[src/rtl/calc_pkg.sv]
// Shared opcodes, FSM state type and datapath widths for the arbitrated calculator.
// Imported by the calculator and by calc_arbiter.
package calc_pkg;
    localparam int OPND_W  = 4;
    localparam int RES_W   = 8;
    localparam int OP_W    = 3;
    localparam int NUM_REQ = 2;

    typedef enum logic [OP_W-1:0] {
        OP_ADD = 3'b000,
        OP_SUB = 3'b001,
        OP_MUL = 3'b010,
        OP_DIV = 3'b011,
        OP_AND = 3'b100,
        OP_OR  = 3'b101,
        OP_XOR = 3'b110,
        OP_NOT = 3'b111
    } calc_op_e;

    typedef enum logic [1:0] {
        ST_IDLE = 2'd0,
        ST_EXEC = 2'd1,
        ST_RESP = 2'd2
    } arb_state_e;

    // Operands captured from the winning requester at grant time
    typedef struct packed {
        logic [OPND_W-1:0] a;
        logic [OPND_W-1:0] b;
        calc_op_e          oper;
        logic              id;
    } calc_req_t;
endpackage

[src/rtl/calculator.sv]
// Combinational 4-bit calculator producing an 8-bit result.
// Divide by zero yields zero; the caller flags the error.
module calculator
    import calc_pkg::*;
(
    input  logic [OPND_W-1:0] i_a,
    input  logic [OPND_W-1:0] i_b,
    input  logic [OP_W-1:0]   i_oper,
    output logic [RES_W-1:0]  o_out
);
    logic [RES_W-1:0] w_a;
    logic [RES_W-1:0] w_b;

    assign w_a = {{(RES_W-OPND_W){1'b0}}, i_a};
    assign w_b = {{(RES_W-OPND_W){1'b0}}, i_b};

    always_comb begin
        o_out = '0;
        case (calc_op_e'(i_oper))
            OP_ADD:  o_out = w_a + w_b;
            OP_SUB:  o_out = w_a - w_b;
            OP_MUL:  o_out = w_a * w_b;
            OP_DIV:  o_out = (i_b == '0) ? '0 : w_a / w_b;
            OP_AND:  o_out = w_a & w_b;
            OP_OR:   o_out = w_a | w_b;
            OP_XOR:  o_out = w_a ^ w_b;
            OP_NOT:  o_out = {{(RES_W-OPND_W){1'b0}}, ~i_a};
            default: o_out = '0;
        endcase
    end
endmodule

[src/rtl/calc_arbiter.sv]
// Round-robin arbiter sharing one calculator between two requesters.
// IDLE grants and latches operands, EXEC registers the result, RESP holds it until accepted.
module calc_arbiter
    import calc_pkg::*;
#(
    parameter int CNT_W = 8
)(
    input  logic                        clk,
    input  logic                        rst_n,
    input  logic [NUM_REQ-1:0]          req_valid,
    output logic [NUM_REQ-1:0]          req_ready,
    input  logic [NUM_REQ*OPND_W-1:0]   req_a,
    input  logic [NUM_REQ*OPND_W-1:0]   req_b,
    input  logic [NUM_REQ*OP_W-1:0]     req_oper,
    output logic                        rsp_valid,
    input  logic                        rsp_ready,
    output logic                        rsp_id,
    output logic [RES_W-1:0]            rsp_data,
    output logic                        rsp_err,
    output logic                        busy,
    output logic [CNT_W-1:0]            op_count
);
    arb_state_e       r_state;
    arb_state_e       w_state_nxt;
    logic             r_ptr;
    calc_req_t        r_req;
    logic [RES_W-1:0] r_rsp_data;
    logic             r_rsp_id;
    logic             r_rsp_err;
    logic [CNT_W-1:0] r_cnt;

    logic             w_win;
    logic             w_gnt;
    logic             w_done;
    logic [RES_W-1:0] w_calc_out;

    // Contention goes to the requester not granted last; a lone requester always wins
    always_comb begin
        if (&req_valid) w_win = ~r_ptr;
        else            w_win = req_valid[1];
    end

    assign w_gnt  = (r_state == ST_IDLE) && (|req_valid);
    assign w_done = (r_state == ST_RESP) && rsp_ready;

    always_comb begin
        w_state_nxt = r_state;
        req_ready   = '0;
        case (r_state)
            ST_IDLE: begin
                if (w_gnt) begin
                    req_ready   = w_win ? 2'b10 : 2'b01;
                    w_state_nxt = ST_EXEC;
                end
            end
            ST_EXEC: w_state_nxt = ST_RESP;
            ST_RESP: if (rsp_ready) w_state_nxt = ST_IDLE;
            default: w_state_nxt = ST_IDLE;
        endcase
    end

    always_ff @(posedge clk or negedge rst_n) begin
        if (!rst_n) r_state <= ST_IDLE;
        else        r_state <= w_state_nxt;
    end

    always_ff @(posedge clk or negedge rst_n) begin
        if (!rst_n) begin
            r_ptr      <= 1'b1;
            r_req      <= '0;
            r_rsp_data <= '0;
            r_rsp_id   <= 1'b0;
            r_rsp_err  <= 1'b0;
            r_cnt      <= '0;
        end else begin
            if (w_gnt) begin
                r_ptr       <= w_win;
                r_req.id    <= w_win;
                r_req.a     <= w_win ? req_a[7:4]    : req_a[3:0];
                r_req.b     <= w_win ? req_b[7:4]    : req_b[3:0];
                r_req.oper  <= calc_op_e'(w_win ? req_oper[5:3] : req_oper[2:0]);
            end
            if (r_state == ST_EXEC) begin
                r_rsp_data <= w_calc_out;
                r_rsp_id   <= r_req.id;
                r_rsp_err  <= (r_req.oper == OP_DIV) && (r_req.b == '0);
            end
            if (w_done) r_cnt <= r_cnt + 1'b1;
        end
    end

    calculator u_calc (
        .i_a    (r_req.a),
        .i_b    (r_req.b),
        .i_oper (r_req.oper),
        .o_out  (w_calc_out)
    );

    assign rsp_valid = (r_state == ST_RESP);
    assign busy      = (r_state != ST_IDLE);
    assign rsp_data  = r_rsp_data;
    assign rsp_id    = r_rsp_id;
    assign rsp_err   = r_rsp_err;
    assign op_count  = r_cnt;
endmodule

[config.mk]
export PLATFORM = ihp-sg13g2
export DESIGN_NAME = calc_arbiter
export DESIGN_NICKNAME = d
export VERILOG_FILES = /design/src/rtl/calc_pkg.sv /design/src/rtl/calculator.sv /design/src/rtl/calc_arbiter.sv
export SDC_FILE = /design/constraint.sdc
export NUM_CORES = 1
export LEC_CHECK = 0
export BUFFER_PORTS_ARGS = -buffer_cell sg13g2_buf_2
export CORE_ASPECT_RATIO = 0.9
export CORE_MARGIN = 20
export CORE_UTILIZATION = 35
export CTS_BUF_LIST = sg13g2_buf_8
export DETAILED_ROUTE_END_ITERATION = 10
export PLACE_DENSITY = 0.62
export RECOVER_POWER = 100
export SYNTH_ARGS = -nofsm -noshare
export SYNTH_HDL_FRONTEND = slang
export SYNTH_SLANG_ARGS = --single-unit
[constraint.sdc]
create_clock -name clk -period 3.1 [get_ports clk]
set_clock_uncertainty 0.2 [all_clocks]
set_input_delay 0.775 -clock clk [delete_from_list [all_inputs] [get_ports clk]]
set_output_delay 0.775 -clock clk [all_outputs]
set_load 0.05 [all_outputs]
Word level (Yosys, flattened, before mapping)

Cells that the tools add are included.

Add/sub/neg operators: 3
$mul: 1
Divide/modulo/power cells: 1
Equal/unequal tests: 11
Muxes and demuxes: 12
Bitwise operators: 5
Reduce and logical (&&, ||, !) cells: 10

Operators with widths:

| operator                                                               | count |
|---|---|
| 8-bit case mux with 8 select lines                                     | 1 |
| 3-bit equality test (second input constant)                            | 4 |
| 2-bit two-way mux                                                      | 5 |
| 8-bit by 1-bit adder with 8-bit output (second input constant)         | 1 |
| 4-bit by 4-bit divider with 8-bit output                               | 1 |
| 4-bit by 4-bit multiplier with 8-bit output                            | 1 |
| 4-bit two-way mux                                                      | 2 |
| 8-bit two-way mux                                                      | 1 |
| 3-bit by 2-bit equality test with 1-bit output (second input constant) | 2 |
| 2-bit case mux with 3 select lines                                     | 1 |
| 4-bit by 4-bit adder with 5-bit output                                 | 1 |
| 4-bit by 4-bit subtractor with 5-bit output                            | 1 |
| 4-bit bitwise AND                                                      | 1 |
| 4-bit zero test                                                        | 1 |
| 4-bit inverter                                                         | 1 |
| 4-bit bitwise OR                                                       | 1 |
| 2-bit AND reduction                                                    | 2 |
| 4-bit bitwise XOR                                                      | 1 |
| 3-bit by 1-bit equality test with 1-bit output (second input constant) | 1 |
| 1-bit logical AND                                                      | 3 |
| 3-bit zero test                                                        | 1 |
| 3-bit two-way mux                                                      | 1 |
| 2-bit by 1-bit equality test with 1-bit output (second input constant) | 1 |
| 2-bit equality test (second input constant)                            | 1 |
| other kinds (7)                                                        | 7 |

Bits in registers: 33
Bits of input ports: 27
Output and inout port bits: 22
Word-level logic and storage cells: 53

Logic depth before layout (Yosys ltp)

Gate-level depths: netlist (run 1).

Depth in word-level cells: 5
Depth in mapped cells: 10
Gate-level depth less buffers: 7

By module

A second synthesis (run 1) with hierarchy kept.

Cell total of the unflattened synthesis: 380
Area, all modules: 5282.7 µm²

Modules (own cells, without submodules):

| module       | times used | cells each | area an instance (µm²) | seq. area each (µm²) |
|---|---|---|---|---|
| calculator   | 1          | 268        | 2699.2                 | 0.0 |
| calc_arbiter | 1          | 112        | 2583.5                 | 1616.6 |

Worst setup path after synthesis (run 1)

Ideal clock, no wire load.

Path type: input port to output port
From: input req_valid[0]
To: output req_ready[1]
Arrival: 1.476 ns
Required time: 2.125 ns
Slack: 0.649 ns
Cell stages on the path: 4
Buffers on the path: 1
Cells stage by stage: inv_1 > o21ai_1 > buf_1 > nor2_1

Cells in the longest elaborated chain, start to end: 5
Elaborated cells on any way between the ends: 7
Those cells by class: mux (4); reduce/logical (3)

RTL lines:

| element             | RTL line           | source |
|---|---|---|
| start, declared     | calc_arbiter.sv:10 | `input logic [NUM_REQ-1:0] req_valid,` |
| 2-bit AND reduction | calc_arbiter.sv:39 | `if (&req_valid) w_win = ~r_ptr;` |
| 1-bit two-way mux   | calc_arbiter.sv:39 |  |
| 2-bit two-way mux   | calc_arbiter.sv:52 | `req_ready = w_win ? 2'b10 : 2'b01;` |
| 2-bit two-way mux * | calc_arbiter.sv:51 | `if (w_gnt) begin` |
| 2-bit two-way mux * | calc_arbiter.sv:49 | `case (r_state)` |
| end, declared       | calc_arbiter.sv:11 | `output logic [NUM_REQ-1:0] req_ready,` |

Every way passes the cells marked *; elsewhere a longest branch is shown, timed or not.

Worst setup path in the final report (run 1)

From: input req_valid[0]
To: output req_ready[0]

The elaborated chain is that of the path after synthesis.

==> results of run 1 <==
==> layout by cell type, fill, tap and decap left out, types with 9 or more instances in the layout <==
cell type,synthesis,layout
inv_1,18,25
nand4_1,9,9
buf_1,15,64
mux2_1,16,16
a22oi_1,12,12
a21o_1,9,10
nand2b_1,11,11
a221oi_1,15,15
buf_8,3,9
nor3_1,9,9
nor2_1,36,36
nor2b_1,12,13
dfrbpq_1,33,33
xnor2_1,14,14
o21ai_1,45,45
buf_2,8,23
nand2_1,36,36
and2_1,8,9
a21oi_1,19,19
==> power by group <==
group	internal (W)	switching, W
registers	0.000832	0.0000983
clock network	0.000219	0.000126
logic	0.000608	0.00106
==> sequential cells by signal, indices dropped and copies added, names as in the netlist <==
register / count
r_req: 12
rsp_err: 1
r_state: 2
r_ptr: 1
rsp_data: 8
op_count: 8
rsp_id: 1
==> per-layer routing <==
metal | share of wire | track usage | vias to the layer above | wire [um]
Metal5 | 0 | 0 | - | 0
Metal1 | - | - | 1500 | -
Metal3 | 0.50 | 0.103 | 54 | 5540
Metal2 | 0.48 | 0.124 | 1344 | 5240
Metal4 | 0.019 | 0 | 0 | 210
==> cell usage after synthesis (5+ instances only) <==
cell / n / area [sq um]
and2_1: 8 / 72.6
nand3_1: 8 / 72.6
nand4_1: 9 / 98.0
xor2_1: 8 / 116
xnor2_1: 14 / 203
a221oi_1: 15 / 218
o21ai_1: 45 / 408
dfrbpq_1: 33 / 1620
nor4_1: 6 / 65.3
mux2_1: 16 / 290
nand2b_1: 11 / 99.8
nor3_1: 9 / 81.6
a21oi_1: 19 / 172
nor2b_1: 12 / 109
or2_1: 5 / 45.4
buf_1: 15 / 109
a21o_1: 9 / 114
inv_1: 18 / 98.0
buf_2: 8 / 72.6
nand2_1: 36 / 261
nor2_1: 36 / 261
a22oi_1: 12 / 130
==> path summary, 6_finish.rpt <==
path / slack (ps) / from / to
setup / recovery: 570 / req_valid[0] / req_ready[0]
hold / removal: 70 / op_count[7]$_DFFE_PN0P_ / op_count[7]$_DFFE_PN0P_
hold reg to reg: 70 / op_count[7]$_DFFE_PN0P_ / op_count[7]$_DFFE_PN0P_
min in group asynchronous: 720 / rst_n / r_req[10]$_DFFE_PN0P_
setup reg to reg: 990 / r_req[5]$_DFFE_PN0P_ / rsp_data[0]$_DFFE_PN0P_
max in group asynchronous: 1260 / rst_n / rsp_data[5]$_DFFE_PN0P_
==> metrics by stage <==
stage               worst slack, ps  total power (W)
floorplan                       649          0.00233
global placement                707          0.00261
detailed placement              639          0.00263
CTS                             638          0.00298
global route                    512          0.00314
finish                          571          0.00295
==> kinds of logic after synthesis <==
group | share of synthesized area
compound gates | 0.202
xor+xnor | 0.0610
buf+inv | 0.0984
flops | 0.309
mux | 0.0593
simple gates | 0.270
==> area by class of cell <==
class | instances | area share
Clock buffer | 9 | 0.0371
Clock inverter | 7 | 0.00665
Inverter | 20 | 0.0196
Multi-Input combinational cell | 298 | 0.537
Sequential cell | 33 | 0.282
Timing Repair Buffer | 87 | 0.118
==> out/qor.csv, run 1 <==
metric,value,unit
final_std_cells_w_o_fill,454,
post-cts-setup-buffer-count,0,
postCtsResizedCells,0,
postSynth.topFlopCell,dfrbpq_1,
detail_route.iter0.violations,106,
area_post_placement,5550,sq um
synth_seq_area_share,0.309,
number_of_max_fanout_violations_in_the_final_report,0,
criticalPathCategory,primary input to output pin,
routed-via-count,2898,
clk-insertion-delay-late,170,ps
via_count_of_the_first_global_routing_pass,2856,
maxCapViolCount,0,
setup-violations-final,0,
final_layout_size_suffix_gt1_frac,0.0859,
power.leakage,541,nW
gp_congestion,0.545,
fillcell_total,927,
finalCritPeriodShare,0.816,
critical_path.max_stage_delay,240,ps
layout.core_utilization,0.406,
avgSynthCellArea,13.7,sq um
multi_input_area,3070,sq um
yosysUniqueCellTypes,38,
core,14100,sq um
clock_tree.root_cell,buf_8,
cts.sinks,33,
placementRows,29,
cp_max_fo,5,
grt_overflow,0,
worst_ep_arrival_time,1550,ps
inserted_diodes,0,
finalHoldViolCount,0,
synthesis.nets,408,
critical_path.cell_chain,"buf_1, inv_1, o21ai_1, nor2b_1, buf_1",
layout.cell_area.non_filler,5730,sq um
dpl.hpwl,8720,um
worst_setup_path_start_kind,primary input,
worst_path_dominant_cell_family,buffers and inverters,
timing_worst_slew_pin_value,419,ps
power_per_cell_area,515,nW/um^2
design.die.area,26400,sq um
final_net_count,476,
route.detailed.drc,0,
cpMaxStageDelayCell,buf_1,
clk_transition_reported_paths,30,ps
ir_worst_vdd,0.00623,V
path_depth,5,
ys_seq_elements,33,
worst_hold_path_type,flop to flop,
slew_headroom,0.833,
cts_inserted_buffers,9,
floorplan.die.height,156,um
port_buffers,48,
viasPerCell,6.38,
unrepaired_setup_endpoints_after_global_routing,false,
layout_min_cycle_time,2530,ps
fin_worst_hold_slack,73.7,ps
run_status,"finished, final reports clean",
area_growth_synth_to_finish,9.39,%
max_slew_violation_count,0,
holdPathStages,1,
die_width,169,um
post_synth_instance_area,5230,sq um
global_route.usage.total,0.0564,
antenna_found_initial,0,
cts_tree,built,
pin_count,49,
tap_cells,0,
cp.required,2120,ps
reg2reg_depth,9,
initial_utilization,0.371,
critical-path-top-cell-by-count,buf_1,
post_synth_inst_count,381,
timing.setup.tns,0,ps
regArea,1620,sq um
post_cts_hold_buffer_count,0,
first_pass_grt_wire_length,17100,um
synth.yosys.warnings,1,
route.antenna.remaining_nets,0,
cp-end-kind,output pin,
ctsHtreeMaxLevel,3,
worst-path-buf-inv,3,
route.final.wire_length,11000,um
placed_cells_incl_taps,438,
clock_tree.buffer_depth,2,
grt_start_max_net_pins,9,
peak_clock_frequency_supported_by_timing,0.395,GHz
firstDrtPassIters,4,
wl_per_cell,24.2,um
Note: power is estimated with default switching activity, not from simulation.
==> run 2: changes to the inputs <==
- clock period: 3.1 -> 2.33 ns (I/O delays scaled with it)
==> out/qor.csv, run 2 (synthesized netlist as in run 1, its figures left out) <==
metric,value,unit,change
global_route.usage.total,0.0601,,+0.00371
grt_start_max_net_pins,9,,unchanged
criticalPathCategory,primary input to output pin,,
ctsHtreeMaxLevel,3,,unchanged
route.detailed.drc,0,,unchanged
initial_utilization,0.371,,unchanged
power_frac_clock,0.116,,about the same
final_net_count,482,,+1.3%
peak_clock_frequency_supported_by_timing,0.473,GHz,
route.final.wire_length,11400,um,+3.9%
commonest_cells_after_routing_fill_and_taps_aside,"buf_1 (70), o21ai_1 (45), nor2_1 (36), nand2_1 (36), dfrbpq_1 (33)",,
cp_max_fo,5,,unchanged
setup-violations-final,0,,unchanged
fillcell_total,931,,+0.43%
placementRows,29,,unchanged
routed-via-count,2902,,+0.14%
cp-end-kind,output pin,,
power.leakage,537,nW,-0.72%
inserted_diodes,0,,unchanged
clk_transition_reported_paths,30,ps,about the same
gp_congestion,0.546,,about the same
die_width,169,um,unchanged
grt_overflow,0,,unchanged
ir_worst_vdd,0.00902,V,+45%
regArea,1620,sq um,unchanged
area_post_placement,5600,sq um,+0.78%
area_growth_synth_to_finish,10.5,%,
first_pass_grt_wire_length,18400,um,+7.6%
core,14100,sq um,unchanged
port_buffers,48,,unchanged
final_layout_size_suffix_gt1_frac,0.0891,,+0.00323
run_status,"finished, final reports clean",,
routed-wl-metal4,194,um,-7.6%
cp.required,1550,ps,-570 ps
setup.reg_to_reg.worst_slack,260,ps,-730 ps
cts_inserted_buffers,9,,unchanged
timing.setup.tns,0,ps,unchanged
number_of_max_fanout_violations_in_the_final_report,0,,unchanged
reg2reg_depth,9,,unchanged
switching_share,0.439,,+0.00233
layout.core_utilization,0.410,,+0.00412
reg2reg_from,r_req[6]$_DFFE_PN0P_,,
maxCapViolCount,0,,unchanged
dr_wl_metal3,5840,um,+5.5%
timing_worst_slew_pin_value,427,ps,+7.88 ps
route.antenna.remaining_nets,0,,unchanged
wl_per_cell,24.8,um,+2.6%
clk-insertion-delay-late,170,ps,about the same
dpl.hpwl,9100,um,+4.4%
layout_commonest_cell,buf_1,,
total_switching_power,0.00174,W,+35%
design.die.area,26400,sq um,unchanged
p_seq_frac,0.317,,+0.002
worst_hold_path_type,flop to flop,,
layout.cell_area.non_filler,5780,sq um,+1.0%
post_cts_hold_buffer_count,0,,unchanged
multi_input_area,3090,sq um,+0.47%
flip_flop_count_of_the_largest_register_all_copies_and_words_added,12,,unchanged
p_int,0.00223,W,+34%
pin_count,49,,unchanged
layout_min_cycle_time,2120,ps,
max_slew_violation_count,0,,unchanged
power_per_cell_area,686,nW/um^2,+33%
viasPerCell,6.31,,-1.2%
slew_headroom,0.830,,-0.00314
max_flop_register,r_req,,
clock_tree.root_cell,buf_8,,
metal2_length,5380,um,+2.7%
postCtsResizedCells,0,,unchanged
floorplan.die.height,156,um,unchanged
detail_route.iter0.violations,99,,-6.6%
tap_cells,0,,unchanged
firstDrtPassIters,4,,unchanged
cts_tree,built,,
antenna_found_initial,0,,unchanged
top_layer,Metal4,,
power.combinational.fraction,0.568,,about the same
via_count_of_the_first_global_routing_pass,3034,,+6.2%
post-cts-setup-buffer-count,0,,unchanged
cts.sinks,33,,unchanged
r2r-end,rsp_data[5]$_DFFE_PN0P_,,
critical_path.endpoint,req_ready[0],,
crit_path_start,req_valid[0],,
finalHoldViolCount,0,,unchanged
worst_setup_path_start_kind,primary input,,
totalPowerFinal,0.00397,W,+35%
clock_tree.buffer_depth,2,,unchanged
unrepaired_setup_endpoints_after_global_routing,false,,
worst_ep_arrival_time,1330,ps,-220 ps
finalCritPeriodShare,0.908,,
[run 2: critical path, cell delays in order]
cell and delay, ps:
buf_1 60, inv_1 30, o21ai_1 210, nor2b_1 210, buf_1 240
[run 2: per-stage QoR]
step                      hold slack [ps]  setup WS, ps  cells
after global placement               71.2           323    444
after detailed placement             78.8           267    444
after floorplan                      92.1           264    381
after global routing                  103           109    460
final                                82.6           214    460
after CTS                            89.5           269    460
[run 2: worst min-delay path by stage]
stage	from	to	slack, ps	cells after the start
after CTS	op_count[7]$_DFFE_PN0P_	op_count[7]$_DFFE_PN0P_	90	1
after floorplan	r_req[0]$_DFFE_PN0P_	r_req[0]$_DFFE_PN0P_	90	1
after global placement	op_count[7]$_DFFE_PN0P_	op_count[7]$_DFFE_PN0P_	70	1
after detailed placement	op_count[2]$_DFFE_PN0P_	op_count[2]$_DFFE_PN0P_	80	1
final	op_count[7]$_DFFE_PN0P_	op_count[7]$_DFFE_PN0P_	80	1
after global routing	op_count[7]$_DFFE_PN0P_	op_count[7]$_DFFE_PN0P_	100	1
[run 2: cell type report]
class,count,area share
Clock buffer,9,0.0367
Clock inverter,7,0.00659
Inverter,20,0.0194
Multi-Input combinational cell,298,0.534
Sequential cell,33,0.279
Timing Repair Buffer,93,0.124
[run 2: power by group through the flow]
| stage | logic [W] | registers (W) | clock network, W |
|---|---|---|---|
| 5_1_grt | 0.00247 | 0.00128 | 0.000494 |
| 4_1_cts | 0.00227 | 0.00126 | 0.000469 |
| 6_report | 0.00225 | 0.00126 | 0.000459 |
| 2_1_floorplan | 0.00174 | 0.00137 | 0 |
| 3_3_place_gp | 0.00222 | 0.00126 | 0 |
| 3_5_place_dp | 0.00226 | 0.00126 | 0 |
[run 2: per-layer routing]
metal   track usage  up-vias
Metal4            0        0
Metal3        0.111       51
Metal5            0        -
Metal1            -     1514
Metal2        0.131     1337
==> run 3: changes to the inputs <==
- CTS_CLUSTER_SIZE: default -> 4
- PLACE_DENSITY: 0.62 -> 0.64
- clock period: 2.33 -> 1.81 ns (I/O delays scaled with it)
==> out/qor.csv, run 3 (synthesized netlist as in run 1, its figures left out) <==
metric,value,unit,change
power.leakage,522,nW,-2.8%
layout.core_utilization,0.440,,+0.0297
clock_tree.buffer_depth,2,,unchanged
inserted_diodes,0,,unchanged
layout.cell_area.non_filler,6200,sq um,+7.2%
post_cts_hold_buffer_count,0,,unchanged
clk-insertion-delay-late,170,ps,about the same
firstDrtPassIters,5,,+1
floorplan.die.height,156,um,unchanged
cts_tree,built,,
fillcell_total,899,,-3.4%
number_of_max_fanout_violations_in_the_final_report,0,,unchanged
run_status,"finished, final reports clean",,
finalHoldViolCount,0,,unchanged
holdPathStages,1,,unchanged
finalCritPeriodShare,0.973,,
cp-end-kind,flop,,
flip_flop_count_of_the_largest_register_all_copies_and_words_added,12,,unchanged
maxCapViolCount,0,,unchanged
worst_ep_arrival_time,1580,ps,+250 ps
metal2_length,5660,um,+5.3%
placed_cells_incl_taps,465,,+4.7%
route.antenna.remaining_nets,0,,unchanged
timing.setup.tns,0,ps,unchanged
port_buffers,48,,unchanged
initial_utilization,0.371,,unchanged
multi_input_area,3140,sq um,+1.6%
layout_commonest_cell,buf_1,,
grt_overflow,0,,unchanged
fin_worst_hold_slack,81.7,ps,-0.941 ps
area_growth_synth_to_finish,18.5,%,
area_post_placement,5820,sq um,+3.9%
cts_inserted_buffers,9,,unchanged
layout_min_cycle_time,1760,ps,
route.detailed.drc,0,,unchanged
r2r-end,rsp_data[7]$_DFFE_PN0P_,,
final_net_count,515,,+6.8%
global_route.usage.total,0.0631,,+0.00299
worst_setup_path_start_kind,flop,,
final_std_cells_w_o_fill,493,,+7.2%
routed-via-count,3058,,+5.4%
reg2reg_depth,10,,+1
reg2reg_from,r_req[5]$_DFFE_PN0P_,,
tap_cells,0,,unchanged
design.die.area,26400,sq um,unchanged
max_flop_register,r_req,,
wl_per_cell,24.9,um,+0.15%
hold_end,op_count[7]$_DFFE_PN0P_,,
max_slew_violation_count,0,,unchanged
cp.required,1630,ps,+80 ps
antenna_found_initial,0,,unchanged
regArea,1620,sq um,+0.34%
setup-violations-final,0,,unchanged
routed-wl-metal4,399,um,+110%
viasPerCell,6.20,,-1.7%
grt_start_max_net_pins,9,,unchanged
via_count_of_the_first_global_routing_pass,3188,,+5.1%
ir_worst_vdd,0.00640,V,-29%
dr_wl_metal3,6190,um,+6.0%
commonest_cells_after_routing_fill_and_taps_aside,"buf_1 (77), o21ai_1 (45), buf_2 (43)",,
cp_max_fo,8,,+3
criticalPathCategory,flop to flop,,
detail_route.iter0.violations,137,,+38%
clk_transition_reported_paths,30,ps,about the same
route.final.wire_length,12300,um,+7.3%
final_layout_size_suffix_gt1_frac,0.156,,+0.0671
worst_hold_path_type,flop to flop,,
timing.hold.worst.start,op_count[7]$_DFFE_PN0P_,,
setup.reg_to_reg.worst_slack,50,ps,-210 ps
die_width,169,um,unchanged
power_per_cell_area,888,nW/um^2,+29%
cts.sinks,33,,unchanged
gp_congestion,0.533,,-2.3%
clock_tree.root_cell,buf_8,,
timing_worst_slew_pin_value,381,ps,-45.9 ps
pin_count,49,,unchanged
slew_headroom,0.848,,+0.0183
core,14100,sq um,unchanged
peak_clock_frequency_supported_by_timing,0.568,GHz,
placementRows,29,,unchanged
dpl.hpwl,9890,um,+8.7%
ctsHtreeMaxLevel,3,,unchanged
crit_path_start,r_req[5]$_DFFE_PN0P_,,
first_pass_grt_wire_length,19100,um,+4.3%
-- run 3: worst max-delay path: stages (launching register included) --
cell and delay, ps:
dfrbpq_2 210, buf_1 120, buf_4 130, nor2b_1 70
nor4_2 210, nor3_1 90, o21ai_1 150, a21o_2 160
buf_1 90, nor2_1 50, a221oi_1 140
-- run 3: how the worst max path moves through the flow --
| stage | end | slack [ps] | depth (start not counted) |
|---|---|---|---|
| 2_1_floorplan | req_ready[1] | 4 | 4 |
| 3_3_place_gp | rsp_data[4]$_DFFE_PN0P_ | 120 | 10 |
| 3_5_place_dp | rsp_data[6]$_DFFE_PN0P_ | 40 | 8 |
| 4_1_cts | rsp_data[6]$_DFFE_PN0P_ | 30 | 8 |
| 5_1_grt | rsp_data[7]$_DFFE_PN0P_ | -30 | 10 |
| 6_report | rsp_data[7]$_DFFE_PN0P_ | 50 | 10 |
-- run 3: power breakdown --
part	internal (W)	total (W)	switching (W)
Combinational	0.00134	0.00330	0.00196
Sequential	0.00143	0.00161	0.000179
Clock	0.000376	0.000596	0.000220
Total	0.00315	0.00551	0.00236
-- run 3: final cells by class --
class,instances,share of cell area
clock buffers,9,0.0342
repair buffers,126,0.174
inverters,20,0.0181
flip-flops and latches,33,0.261
multi-input cells,298,0.506
clock inverters,7,0.00614
-- run 3: timing repair --
action                     in CTS  in global routing
setup endpoints to repair       0                  7
setup buffers                   0                 12
gates resized for setup         0                 21
-- run 3: per-stage QoR --
stage / setup slack, ps / total power, W
2_1_floorplan: 3.80 / 0.00400
3_3_place_gp: 123 / 0.00470
3_5_place_dp: 40.0 / 0.00475
4_1_cts: 25.4 / 0.00536
5_1_grt: -30.0 / 0.00589
6_report: 48.8 / 0.00551
-- run 3: routing by layer --
| metal | track usage | share of wire |
|---|---|---|
| Metal2 | 0.139 | 0.46 |
| Metal3 | 0.116 | 0.51 |
| Metal4 | 0 | 0.033 |
| Metal5 | 0 | 0 |
